File: config.mk
export PLATFORM = ihp-sg13g2
export DESIGN_NAME = dcache_miss_stall_ctrl
export DESIGN_NICKNAME = d
export VERILOG_FILES = /design/src/rtl/dcache_miss_stall_ctrl.sv
export SDC_FILE = /design/constraint.sdc
export NUM_CORES = 1
export LEC_CHECK = 0
export BUFFER_PORTS_ARGS = -buffer_cell sg13g2_buf_2
export CAP_MARGIN = 20
export CELL_PAD_IN_SITES_DETAIL_PLACEMENT = 1
export CELL_PAD_IN_SITES_GLOBAL_PLACEMENT = 1
export CORE_ASPECT_RATIO = 1.25
export CORE_MARGIN = 35
export CORE_UTILIZATION = 34
export CTS_CLUSTER_SIZE = 4
export DETAILED_ROUTE_END_ITERATION = 12
export PLACE_DENSITY = 0.82
export RECOVER_POWER = 25
export SETUP_SLACK_MARGIN = 0.05
export SYNTH_ARGS = -nofsm -noshare
export SYNTH_HDL_FRONTEND = slang
export SYNTH_SLANG_ARGS = --single-unit
export TNS_END_PERCENT = 5
File: constraint.sdc
create_clock -name clk_i -period 5.2 [get_ports clk_i]
set_input_delay 1.56 -clock clk_i [delete_from_list [all_inputs] [get_ports clk_i]]
set_output_delay 1.56 -clock clk_i [all_outputs]
set_load 0.05 [all_outputs]
File: src/rtl/dcache_miss_stall_ctrl.sv
// -----------------------------------------------------------------------------
// dcache_miss_stall_ctrl
//
// Sequences data-cache miss handling for the MEM stage and owns the pipeline
// freeze. While a dirty-victim writeback and/or a line refill runs on the
// memory port, hold_o freezes the IF_ID/ID_EX/EX_MEM/MEM_WB registers. Also
// keeps saturating miss and stall-cycle performance counters.
//
// Ports
//   clk_i          rising-edge clock
//   rst_i          asynchronous, active-high reset
//   mem_access_i   MEM stage holds a valid load/store this cycle
//   hit_i          cache tag hit for the current MEM access
//   dirty_i        victim line at the current index is valid+dirty
//   miss_addr_i    byte address of the current MEM access
//   victim_addr_i  address of the victim line (tag|index)
//   mem_ack_i      memory finished the current request (1-cycle pulse)
//   mem_req_o      memory request level, held until ack
//   mem_write_o    1 = victim writeback, 0 = refill read
//   mem_addr_o     line-aligned request address
//   cache_fill_o   1-cycle pulse: write returned line, clear dirty
//   hold_o         freeze all pipeline registers
//   miss_cnt_o     misses taken (saturating)
//   stall_cnt_o    cycles with hold_o = 1 (saturating)
// -----------------------------------------------------------------------------
module dcache_miss_stall_ctrl #(
   parameter int ADDR_W     = 32,
   parameter int LINE_BYTES = 32,
   parameter int CNT_W      = 16
) (
   input  logic              clk_i,
   input  logic              rst_i,
   input  logic              mem_access_i,
   input  logic              hit_i,
   input  logic              dirty_i,
   input  logic [ADDR_W-1:0] miss_addr_i,
   input  logic [ADDR_W-1:0] victim_addr_i,
   input  logic              mem_ack_i,
   output logic              mem_req_o,
   output logic              mem_write_o,
   output logic [ADDR_W-1:0] mem_addr_o,
   output logic              cache_fill_o,
   output logic              hold_o,
   output logic [CNT_W-1:0]  miss_cnt_o,
   output logic [CNT_W-1:0]  stall_cnt_o
);

   localparam logic [ADDR_W-1:0] OFF_MASK = ADDR_W'(LINE_BYTES - 1);

   typedef enum logic [1:0] {
      S_IDLE = 2'd0,
      S_WB   = 2'd1,
      S_FILL = 2'd2,
      S_DONE = 2'd3
   } state_t;

   state_t              state_q, state_d;
   logic                req_q, req_d;
   logic                write_q, write_d;
   logic [ADDR_W-1:0]   addr_q, addr_d;
   logic                fill_q, fill_d;
   logic [CNT_W-1:0]    miss_cnt_q, miss_cnt_d;
   logic [CNT_W-1:0]    stall_cnt_q, stall_cnt_d;
   logic                miss;
   logic                hold;
   logic                ack;

   function automatic logic [ADDR_W-1:0] line_align(input logic [ADDR_W-1:0] a);
      return a & ~OFF_MASK;
   endfunction

   function automatic logic [CNT_W-1:0] sat_inc(input logic [CNT_W-1:0] c);
      return (&c) ? c : c + CNT_W'(1);
   endfunction

   // A miss is only recognised in IDLE; once the FSM is busy the pipeline is
   // frozen and the MEM-stage inputs are don't-care.
   assign miss = (state_q == S_IDLE) && mem_access_i && !hit_i;

   // Combinational so the pipeline freezes in the very cycle the miss is seen.
   // Gated by rst_i so the freeze drops as soon as reset is asserted.
   assign hold = !rst_i && ((state_q != S_IDLE) || miss);

   // Acks only count while a request is actually outstanding.
   assign ack = mem_ack_i && req_q;

   always_comb begin
      state_d     = state_q;
      req_d       = req_q;
      write_d     = write_q;
      addr_d      = addr_q;
      fill_d      = 1'b0;
      miss_cnt_d  = miss_cnt_q;
      stall_cnt_d = hold ? sat_inc(stall_cnt_q) : stall_cnt_q;

      unique case (state_q)
         S_IDLE: begin
            if (miss) begin
               miss_cnt_d = sat_inc(miss_cnt_q);
               req_d      = 1'b1;
               if (dirty_i) begin
                  state_d = S_WB;
                  write_d = 1'b1;
                  addr_d  = line_align(victim_addr_i);
               end else begin
                  state_d = S_FILL;
                  write_d = 1'b0;
                  addr_d  = line_align(miss_addr_i);
               end
            end
         end
         S_WB: begin
            // Switch straight to the refill read; req stays high so the port
            // never sees an idle cycle between writeback and refill.
            if (ack) begin
               state_d = S_FILL;
               write_d = 1'b0;
               addr_d  = line_align(miss_addr_i);
            end
         end
         S_FILL: begin
            if (ack) begin
               state_d = S_DONE;
               req_d   = 1'b0;
               fill_d  = 1'b1;
            end
         end
         S_DONE: begin
            // Cache retries the lookup this cycle and hits; release next cycle.
            state_d = S_IDLE;
         end
         default: begin
            state_d = S_IDLE;
         end
      endcase
   end

   always_ff @(posedge clk_i or posedge rst_i) begin
      if (rst_i) begin
         state_q     <= S_IDLE;
         req_q       <= 1'b0;
         write_q     <= 1'b0;
         addr_q      <= '0;
         fill_q      <= 1'b0;
         miss_cnt_q  <= '0;
         stall_cnt_q <= '0;
      end else begin
         state_q     <= state_d;
         req_q       <= req_d;
         write_q     <= write_d;
         addr_q      <= addr_d;
         fill_q      <= fill_d;
         miss_cnt_q  <= miss_cnt_d;
         stall_cnt_q <= stall_cnt_d;
      end
   end

   assign mem_req_o    = req_q;
   assign mem_write_o  = write_q;
   assign mem_addr_o   = addr_q;
   assign cache_fill_o = fill_q;
   assign hold_o       = hold;
   assign miss_cnt_o   = miss_cnt_q;
   assign stall_cnt_o  = stall_cnt_q;

endmodule

==> impl_metrics.yaml, run 1 <==
critical_path:
  path_class: "input port to output port"
  cp_max_fo: 4
  cp-end-kind: "output port"
  cp.required_ns: 3.64
  crit_end: "hold_o"
  crit_arrival_ns: 2.13
  r2r_end: "mem_addr_o[14]"
  start_kind: "input port"
  reg2reg_from: "state_q[0]"
  reg2reg_depth: 6
  worstSetupStartpoint: "hit_i"
  reg2reg_slack_ns: 3.60
drt:
  avgViaCountPerCell: 5.96
  drc: 0
  wl_mm: 15.5
  routedWlPerCell_microns: 36.5
  wl_metal4_microns: 77
  detail-route-antenna-nets: 0
  route.metal3.wl_mm: 6.56
  vias: 2533
  drtIter0Drc: 180
  dr.pass1.iters: 4
  drt-metal2-wl_mm: 8.88
timing:
  drv_fanout: 1
  slew-limit-headroom_pct: 83.4
  setup_ws_ns: 1.51
  setup_viol: 0
  clock-skew-final_ns: 0.00477
  final_max_slew_viol_count: 0
  period_needed_ns: 3.69
  maxClockFrequency_mhz: 271
  post-route-period-util_pct: 71.0
  rsz0062_at_grt: "false"
  tightest_slew_ns: 0.417
  final-hold-violation-count: 0
  setup-tns-final_ns: 0
floorplan:
  die_w_microns: 187
  taps: 0
  io_pins: 138
  die_height_microns: 216
  die_area_sq_um: 40300
  coreArea_sq_um: 16200
  rows: 37
  initial_utilization_pct: 35.6
finish:
  area_growth_syn_to_layout_pct: 31.7
  final_core_util_pct: 46.9
  fin_nets: 497
  fillerInstances: 1064
  final_cell_area_sq_um: 7620
  seq_area_sq_um: 3140
  layout-drive-gt1-share_pct: 32.2
  final_cell_count_no_fill: 425
  final_cell_mix: "buf_2, dfrbpq_1, mux2_1, buf_1"
  final_common_cell: "buf_2"
  multi_input_area_sq_um: 2400
  antenna_cells: 0
cts:
  root_buffer: "buf_8"
  tritoncts: "done"
  worstSkewPairLatency_ns: 0.29
  clock_path_buffers: 2
  cts.sinks: 64
  cts_buffers: 17
  postCtsSetupBuffers: 0
  ctsHoldBuffers: 0
  htree_levels: 4
  cts-resized-gates: 0
  path_clk_slew_ns: 0.03
logic_synthesis:
  syn_area_sq_um: 5780
  synthSimpleGateAreaFrac_pct: 14.3
  ys_seq_area_share_pct: 54.2
  synthXorXnorAreaFrac_pct: 2.51
  ys_warn_count: 1
  ys_ff_latch: 64
  synth_comb_area_leader: "multiplexers"
  synthDistinctLibCells: 32
  synth_compound_area_share_pct: 4.96
  synthCells: 279
  synth_area_per_cell_sq_um: 20.7
  synthMuxAreaShare_pct: 19.8
global_routing:
  antenna_found_initial: 0
  grt_max_degree: 17
  grt_pass1_vias: 2802
  grt_usage_pct: 5.24
  overflow: 0
  grt_pass1_wl_mm: 22.4
hold_path:
  hold_class: "flip-flop to flip-flop"
placement:
  io_buffers: 122
  dp_hpwl_mm: 12.9
  pre_cts_ws_ns: 1.51
  postPlaceCellArea_sq_um: 6880
  routabilityCongestion: 0.568
  numPlacedInstances: 408
power_and_ir_drop:
  cellPowerDensity_nw_per_um2: 297
  p_leak_nw: 559
  vdd_drop_max_mv: 4.24
outcome:
  status: "finished, violations left"
  violations: "fanout limit"
job:
  drv_cap: 0
flip-flops by register name, summed over array words and instances (netlist names):
signal        flops
mem_addr_o       27
state_q           2
mem_req_o         1
miss_cnt_o       16
cache_fill_o      1
stall_cnt_o      16
mem_write_o       1
metrics by stage:
stage,hold slack [ns],total power [W]
after floorplan,0.284,0.00145
after global placement,0.277,0.00164
after detailed placement,0.296,0.00165
after CTS,0.304,0.00230
after global routing,0.315,0.00236
final,0.301,0.00226
routing by layer:
| layer | GRT usage [%] | share of wire [%] |
|---|---|---|
| Metal2 | 13.9 | 57 |
| Metal4 | 0 | 0.50 |
| Metal3 | 7.69 | 42 |
| Metal5 | 0 | 0 |
cells by family (layout without fill, tap and decap cells):
kind of cell           after synthesis  after routing
AO/OA/AOI/OAI                       29             29
XOR/XNOR                            10             10
buffers and inverters               27            169
flip-flops                          64             64
multiplexers                        63             63
other                                1              5
AND/OR/NAND/NOR                     85             85
worst min path at each step:
stage,from,to,slack [ns],depth (start not counted)
final,mem_write_o,mem_write_o,0.30,2
after global routing,miss_cnt_o[12],miss_cnt_o[12],0.32,1
after CTS,miss_cnt_o[11],miss_cnt_o[11],0.30,1
after detailed placement,miss_cnt_o[11],miss_cnt_o[11],0.30,1
after global placement,miss_cnt_o[8],miss_cnt_o[8],0.28,1
after floorplan,state_q[0],cache_fill_o,0.28,1
synthesized netlist by cell type:
library cell | instances | area share, %
buf_4 | 3 | 0.75
mux2_1 | 63 | 20
a21o_1 | 4 | 0.88
nand3b_1 | 2 | 0.44
and3_1 | 7 | 1.5
nand2_1 | 16 | 2.0
and4_1 | 4 | 1.0
nor2_2 | 1 | 0.19
nand3_1 | 7 | 1.1
xnor2_1 | 3 | 0.75
o21ai_1 | 9 | 1.4
dfrbpq_1 | 64 | 54
nor3_2 | 1 | 0.28
xor2_1 | 7 | 1.8
inv_1 | 11 | 1.0
nand4_1 | 13 | 2.4
a21oi_1 | 13 | 2.0
nand2b_1 | 3 | 0.47
buf_8 | 2 | 0.82
inv_2 | 1 | 0.13
a221oi_1 | 1 | 0.25
nor2b_1 | 2 | 0.31
buf_1 | 6 | 0.75
a22oi_1 | 2 | 0.38
nor3_1 | 5 | 0.78
or2_1 | 1 | 0.16
and2_1 | 11 | 1.7
nor2_1 | 7 | 0.88
nor2b_2 | 1 | 0.22
nor4_1 | 4 | 0.75
tielo | 1 | 0.13
buf_2 | 4 | 0.63
final cells by class:
cell class | instances | share of cell area [%]
Multi-Input combinational cell | 187 | 31.5
Timing Repair Buffer | 140 | 16.2
Sequential cell | 64 | 41.2
Clock buffer | 17 | 9.84
Tie cell | 5 | 0.477
Inverter | 12 | 0.858
critical path: stages:
cell and delay [ns]:
buf_1 0.06, nand2b_1 0.11, a21o_1 0.18, inv_1 0.06, buf_2 0.15
where the power goes:
| part | total (W) | switching, W | internal, W |
|---|---|---|---|
| logic | 0.000674 | 0.000425 | 0.000250 |
| clock network | 0.000634 | 0.000174 | 0.000459 |
| registers | 0.000955 | 0.0000719 | 0.000884 |
Power figures use the tool's default switching activity.
==> run 2, diff against run 1 <==
Clock period 5.2 ns to 3.5 ns, I/O delays scaled along.
==> impl_metrics.yaml, run 2 (synthesized netlist as in run 1, its figures left out) <==
timing:
  clock-skew-final_ns: 0.0101
  drv_fanout: 1
  period_needed_ns: 2.67
  tightest_slew_ns: 0.474
  final-hold-violation-count: 0
  final_max_slew_viol_count: 0
  post-route-period-util_pct: 76.2
  worst_hold_slack_ns: 0.287
  slew-limit-headroom_pct: 81.1
  setup_viol: 0
  rsz0062_at_grt: "false"
  maxClockFrequency_mhz: 375
  setup-tns-final_ns: 0
floorplan:
  initial_utilization_pct: 35.6
  io_pins: 138
  die_w_microns: 187
  rows: 37
  die_area_sq_um: 40300
  coreArea_sq_um: 16200
  die_height_microns: 216
  taps: 0
critical_path:
  start_kind: "input port"
  cp_max_fo: 4
  worstSetupStartpoint: "hit_i"
  cp.required_ns: 2.45
  crit_arrival_ns: 1.62
  reg2reg_from: "state_q[0]"
  path_class: "input port to output port"
  cp-end-kind: "output port"
drt:
  wl_mm: 15.5
  dr.pass1.iters: 4
  drc: 0
  drtIter0Drc: 176
  vias: 2542
  drt-metal2-wl_mm: 8.82
  wl_metal4_microns: 86
  detail-route-antenna-nets: 0
  route.metal3.wl_mm: 6.60
  avgViaCountPerCell: 5.98
  routedWlPerCell_microns: 36.5
outcome:
  violations: "fanout limit"
  status: "finished, violations left"
cts:
  clock_path_buffers: 2
  tritoncts: "done"
  cts_buffers: 17
  worstSkewPairLatency_ns: 0.29
  cts-resized-gates: 0
  htree_levels: 4
  cts.sinks: 64
  ctsHoldBuffers: 0
  root_buffer: "buf_8"
  path_clk_slew_ns: 0.03
  postCtsSetupBuffers: 0
finish:
  final_common_cell: "buf_2"
  antenna_cells: 0
  fillerInstances: 1073
  final_cell_mix: "buf_2, dfrbpq_1, mux2_1, buf_1"
  area_growth_syn_to_layout_pct: 32.0
  final_cell_area_sq_um: 7630
  largest_reg_flops: 27
  layout-drive-gt1-share_pct: 32.7
  fin_nets: 497
global_routing:
  grt_pass1_vias: 2867
  grt_usage_pct: 5.17
  grt_max_degree: 17
  antenna_found_initial: 0
  grt_pass1_wl_mm: 22.2
  overflow: 0
placement:
  postPlaceCellArea_sq_um: 6900
  routabilityCongestion: 0.567
  dp_hpwl_mm: 12.9
  io_buffers: 122
power_and_ir_drop:
  p_leak_nw: 555
  cellPowerDensity_nw_per_um2: 443
  vdd_drop_max_mv: 5.82
job:
  drv_cap: 0
hold_path:
  hold_class: "flip-flop to flip-flop"
  worstHoldStart: "miss_cnt_o[8]"
-- run 2: cell count changes in the layout (fill, tap and decap cells not counted) --
cell and delta:
buf_2 +1, buf_1 -2, buf_8 +1
-- run 2: per-stage QoR --
stage | util, % | setup slack (ns) | power (W) | instances
after floorplan | - | 0.955 | 0.00215 | 283
after global placement | 42.5 | 0.832 | 0.00244 | 408
after detailed placement | 42.5 | 0.834 | 0.00247 | 408
after CTS | 47.1 | 0.833 | 0.00343 | 425
after global routing | 47.0 | 0.772 | 0.00352 | 425
final | 47.0 | 0.834 | 0.00338 | 425
-- run 2: power breakdown --
group	total [W]	internal, W	switching, W
sequential	0.00142	0.00131	0.000104
clock	0.000944	0.000682	0.000262
combinational	0.00102	0.000379	0.000640
total	0.00338	0.00237	0.00101
-- run 2: final cells by class --
| cell class | instances | area (sq um) | share of cell area, % |
|---|---|---|---|
| Tie cell | 5 | 36.3 | 0.475 |
| Sequential cell | 64 | 3140 | 41.1 |
| Timing Repair Buffer | 140 | 1250 | 16.4 |
| Multi-Input combinational cell | 187 | 2400 | 31.4 |
| Clock buffer | 17 | 749 | 9.82 |
| Inverter | 12 | 65.3 | 0.856 |
-- run 2: final timing paths --
| path | endpoint | slack (ns) | depth (start not counted) |
|---|---|---|---|
| min in group asynchronous | cache_fill_o | 1.13 | 2 |
| max in group asynchronous | stall_cnt_o[1] | 1.81 | 4 |
| worst max-delay path | hold_o | 0.83 | 5 |
| worst max register to register | mem_addr_o[8] | 2.01 | 5 |
| worst min register to register | miss_cnt_o[8] | 0.29 | 1 |
| worst min-delay path | miss_cnt_o[8] | 0.29 | 1 |
-- run 2: routing by layer --
metal	up-vias	global-route usage, %	share of wire, %
Metal3	19	7.82	43
Metal5	-	0	0
Metal4	0	0	0.55
Metal2	1193	13.4	57
Metal1	1330	-	-
-- run 2: critical path, cell delays in order --
cell and delay [ns]:
buf_1 0.06, nand2b_1 0.11, a21o_1 0.18, inv_1 0.06
buf_2 0.15
==> run 3, diff against run 2 <==
Settings changed: ABC_AREA set to 1, PLACE_DENSITY 0.82 to 0.88.
Clock period 3.5 ns to 2.2 ns, I/O delays scaled along.
==> impl_metrics.yaml, run 3 <==
critical_path:
  cp.required_ns: 2.36
  cp_max_fo: 8
  cpPeakStageDelay_ns: 0.25
  crit_arrival_ns: 2.08
  worstSetupStartpoint: "stall_cnt_o[2]"
  cp.buffers_inverters: 1
  cpMostUsedCell: "nand4_1"
  critical_path.cell_chain: "nand3_1 -> nor2b_2 -> nand4_1 -> nor3_1 -> nand4_1 -> nand2b_2 -> nand2_2 -> buf_1 -> nand2_1 -> o21ai_1"
  reg2reg_from: "stall_cnt_o[2]"
  cp_slowest_cell: "nand2b_2"
  path_class: "flip-flop to flip-flop"
  start_kind: "flip-flop"
  critPathTopFamily: "simple AND/OR/NAND/NOR gates"
  cp-end-kind: "flip-flop"
logic_synthesis:
  synthCells: 349
  ys_ff_latch: 64
  synthDistinctLibCells: 24
  yosysTopAreaCell: "dfrbpq_1"
  synthFlopType: "dfrbpq_1"
  synth_area_per_cell_sq_um: 16.2
  synth_area_leaders: "dfrbpq_1, nand2_1, a21oi_1"
  yosys.area.top_type_share_pct: 55.6
  ys_warn_count: 1
  ys_seq_area_share_pct: 55.6
  syn_area_sq_um: 5640
  yosysMostFrequentCell: "dfrbpq_1"
  yosys-top-cells-count: "dfrbpq_1, nand2_1, inv_1"
drt:
  route.metal3.wl_mm: 7.25
  drc: 0
  drtIter0Drc: 161
  wl_metal4_microns: 123
  drt-metal2-wl_mm: 9.19
  wl_mm: 16.6
  vias: 2857
  detail-route-antenna-nets: 0
  avgViaCountPerCell: 5.66
  dr.pass1.iters: 4
  routedWlPerCell_microns: 32.8
finish:
  final_common_cell: "buf_2"
  final_cell_count_no_fill: 505
  fin_nets: 577
  seq_area_sq_um: 3140
  fillerInstances: 1138
  final_cell_mix: "buf_2, dfrbpq_1, nand2_1, inv_1, a21oi_1"
  largest_reg_flops: 27
  area_growth_syn_to_layout_pct: 34.7
  multi_input_area_sq_um: 2050
  antenna_cells: 0
  layout-drive-gt1-share_pct: 29.9
power_and_ir_drop:
  vdd_drop_max_mv: 3.45
  cellPowerDensity_nw_per_um2: 443
  p_leak_nw: 525
placement:
  io_buffers: 122
  numPlacedInstances: 488
  routabilityCongestion: 0.587
  dp_hpwl_mm: 13.9
cts:
  ctsHoldBuffers: 0
  postCtsSetupBuffers: 0
  htree_levels: 4
  clock_path_buffers: 2
  cts.sinks: 64
  tritoncts: "done"
  cts_buffers: 17
  path_clk_slew_ns: 0.03
  cts-resized-gates: 0
  worstSkewPairLatency_ns: 0.29
  root_buffer: "buf_8"
timing:
  period_needed_ns: 1.92
  drv_fanout: 1
  setup-tns-final_ns: 0
  final-hold-violation-count: 0
  setup_viol: 0
  rsz0062_at_grt: "false"
  final_max_slew_viol_count: 0
  tightest_slew_ns: 0.236
  slew-limit-headroom_pct: 90.6
  maxClockFrequency_mhz: 520
  clock-skew-final_ns: 0.00354
  post-route-period-util_pct: 87.4
floorplan:
  taps: 0
  coreArea_sq_um: 16000
  initial_utilization_pct: 35.1
  io_pins: 138
  die_area_sq_um: 39600
  die_height_microns: 214
  die_w_microns: 185
  rows: 37
global_routing:
  antenna_found_initial: 0
  grt_pass1_wl_mm: 23.9
  grt_max_degree: 17
  grt_usage_pct: 5.60
  grt_pass1_vias: 3106
  overflow: 0
job:
  drv_cap: 0
hold_path:
  hold_class: "flip-flop to flip-flop"
  worstHoldStart: "stall_cnt_o[7]"
outcome:
  status: "finished, violations left"
  violations: "fanout limit"
run 3: cell types whose count changed in the layout (fill, tap and decap cells not counted), moves of 14 or more:
cell and delta:
xnor2_1 +14, inv_1 +39, mux2_1 -63, nand2_1 +37
a21oi_1 +21, a22oi_1 +25
run 3: worst reg2reg max path, stage by stage, from the launching register on:
cell      delay (ns)
dfrbpq_1        0.23
nand3_1         0.16
nor2b_2         0.10
nand4_1         0.21
nor3_1          0.21
nand4_1         0.23
nand2b_2        0.25
nand2_2         0.09
buf_1           0.18
nand2_1         0.10
o21ai_1         0.05
run 3: routing by layer:
metal   vias up  track usage (%)  share of wire, %
Metal1     1503                -                 -
Metal2     1324             14.2                55
Metal3       30             8.80                44
Metal4        0                0              0.74
Metal5        -                0                 0
run 3: area by class of cell:
| type | instances | area share [%] |
|---|---|---|
| multi-input combinational | 214 | 26.9 |
| tie | 5 | 0.478 |
| sequential | 64 | 41.3 |
| clock buffer | 17 | 9.87 |
| inverter | 51 | 3.66 |
| timing repair buffer | 154 | 17.8 |
run 3: where the power goes:
| part | internal (W) | switching [W] |
|---|---|---|
| sequential | 0.00157 | 0.0000411 |
| combinational | 0.0000956 | 0.000166 |
| clock | 0.00109 | 0.000411 |
run 3: cells by family (layout without fill, tap and decap cells):
family | count (synthesis) | count (layout) | synth area share, %
buffers and inverters | 70 | 222 | 7.95
flip-flops | 64 | 64 | 55.6
AND/OR/NAND/NOR | 115 | 115 | 17.3
other | 1 | 5 | 0.129
AO/OA/AOI/OAI | 77 | 77 | 13.3
XOR/XNOR | 22 | 22 | 5.67
run 3: worst paths after layout:
path / slack (ns) / cells after the start / endpoint
worst max-delay path: 0.28 / 10 / stall_cnt_o[6]
worst min-delay path: 0.29 / 1 / stall_cnt_o[7]
worst max register to register: 0.28 / 10 / stall_cnt_o[6]
worst min register to register: 0.29 / 1 / stall_cnt_o[7]
max in group asynchronous: 0.92 / 4 / miss_cnt_o[0]
min in group asynchronous: 0.73 / 2 / stall_cnt_o[13]
run 3: metrics by stage:
stage	power, W	setup slack, ns	hold WS (ns)	area [sq um]	util (%)
final	0.00337	0.276	0.288	7600	47.3
after global routing	0.00346	0.0761	0.300	7600	47.3
after CTS	0.00340	0.273	0.295	7600	47.4
after detailed placement	0.00189	0.222	0.285	6850	42.7
after global placement	0.00188	0.300	0.280	6850	42.7
after floorplan	0.00178	0.211	0.274	5670	-
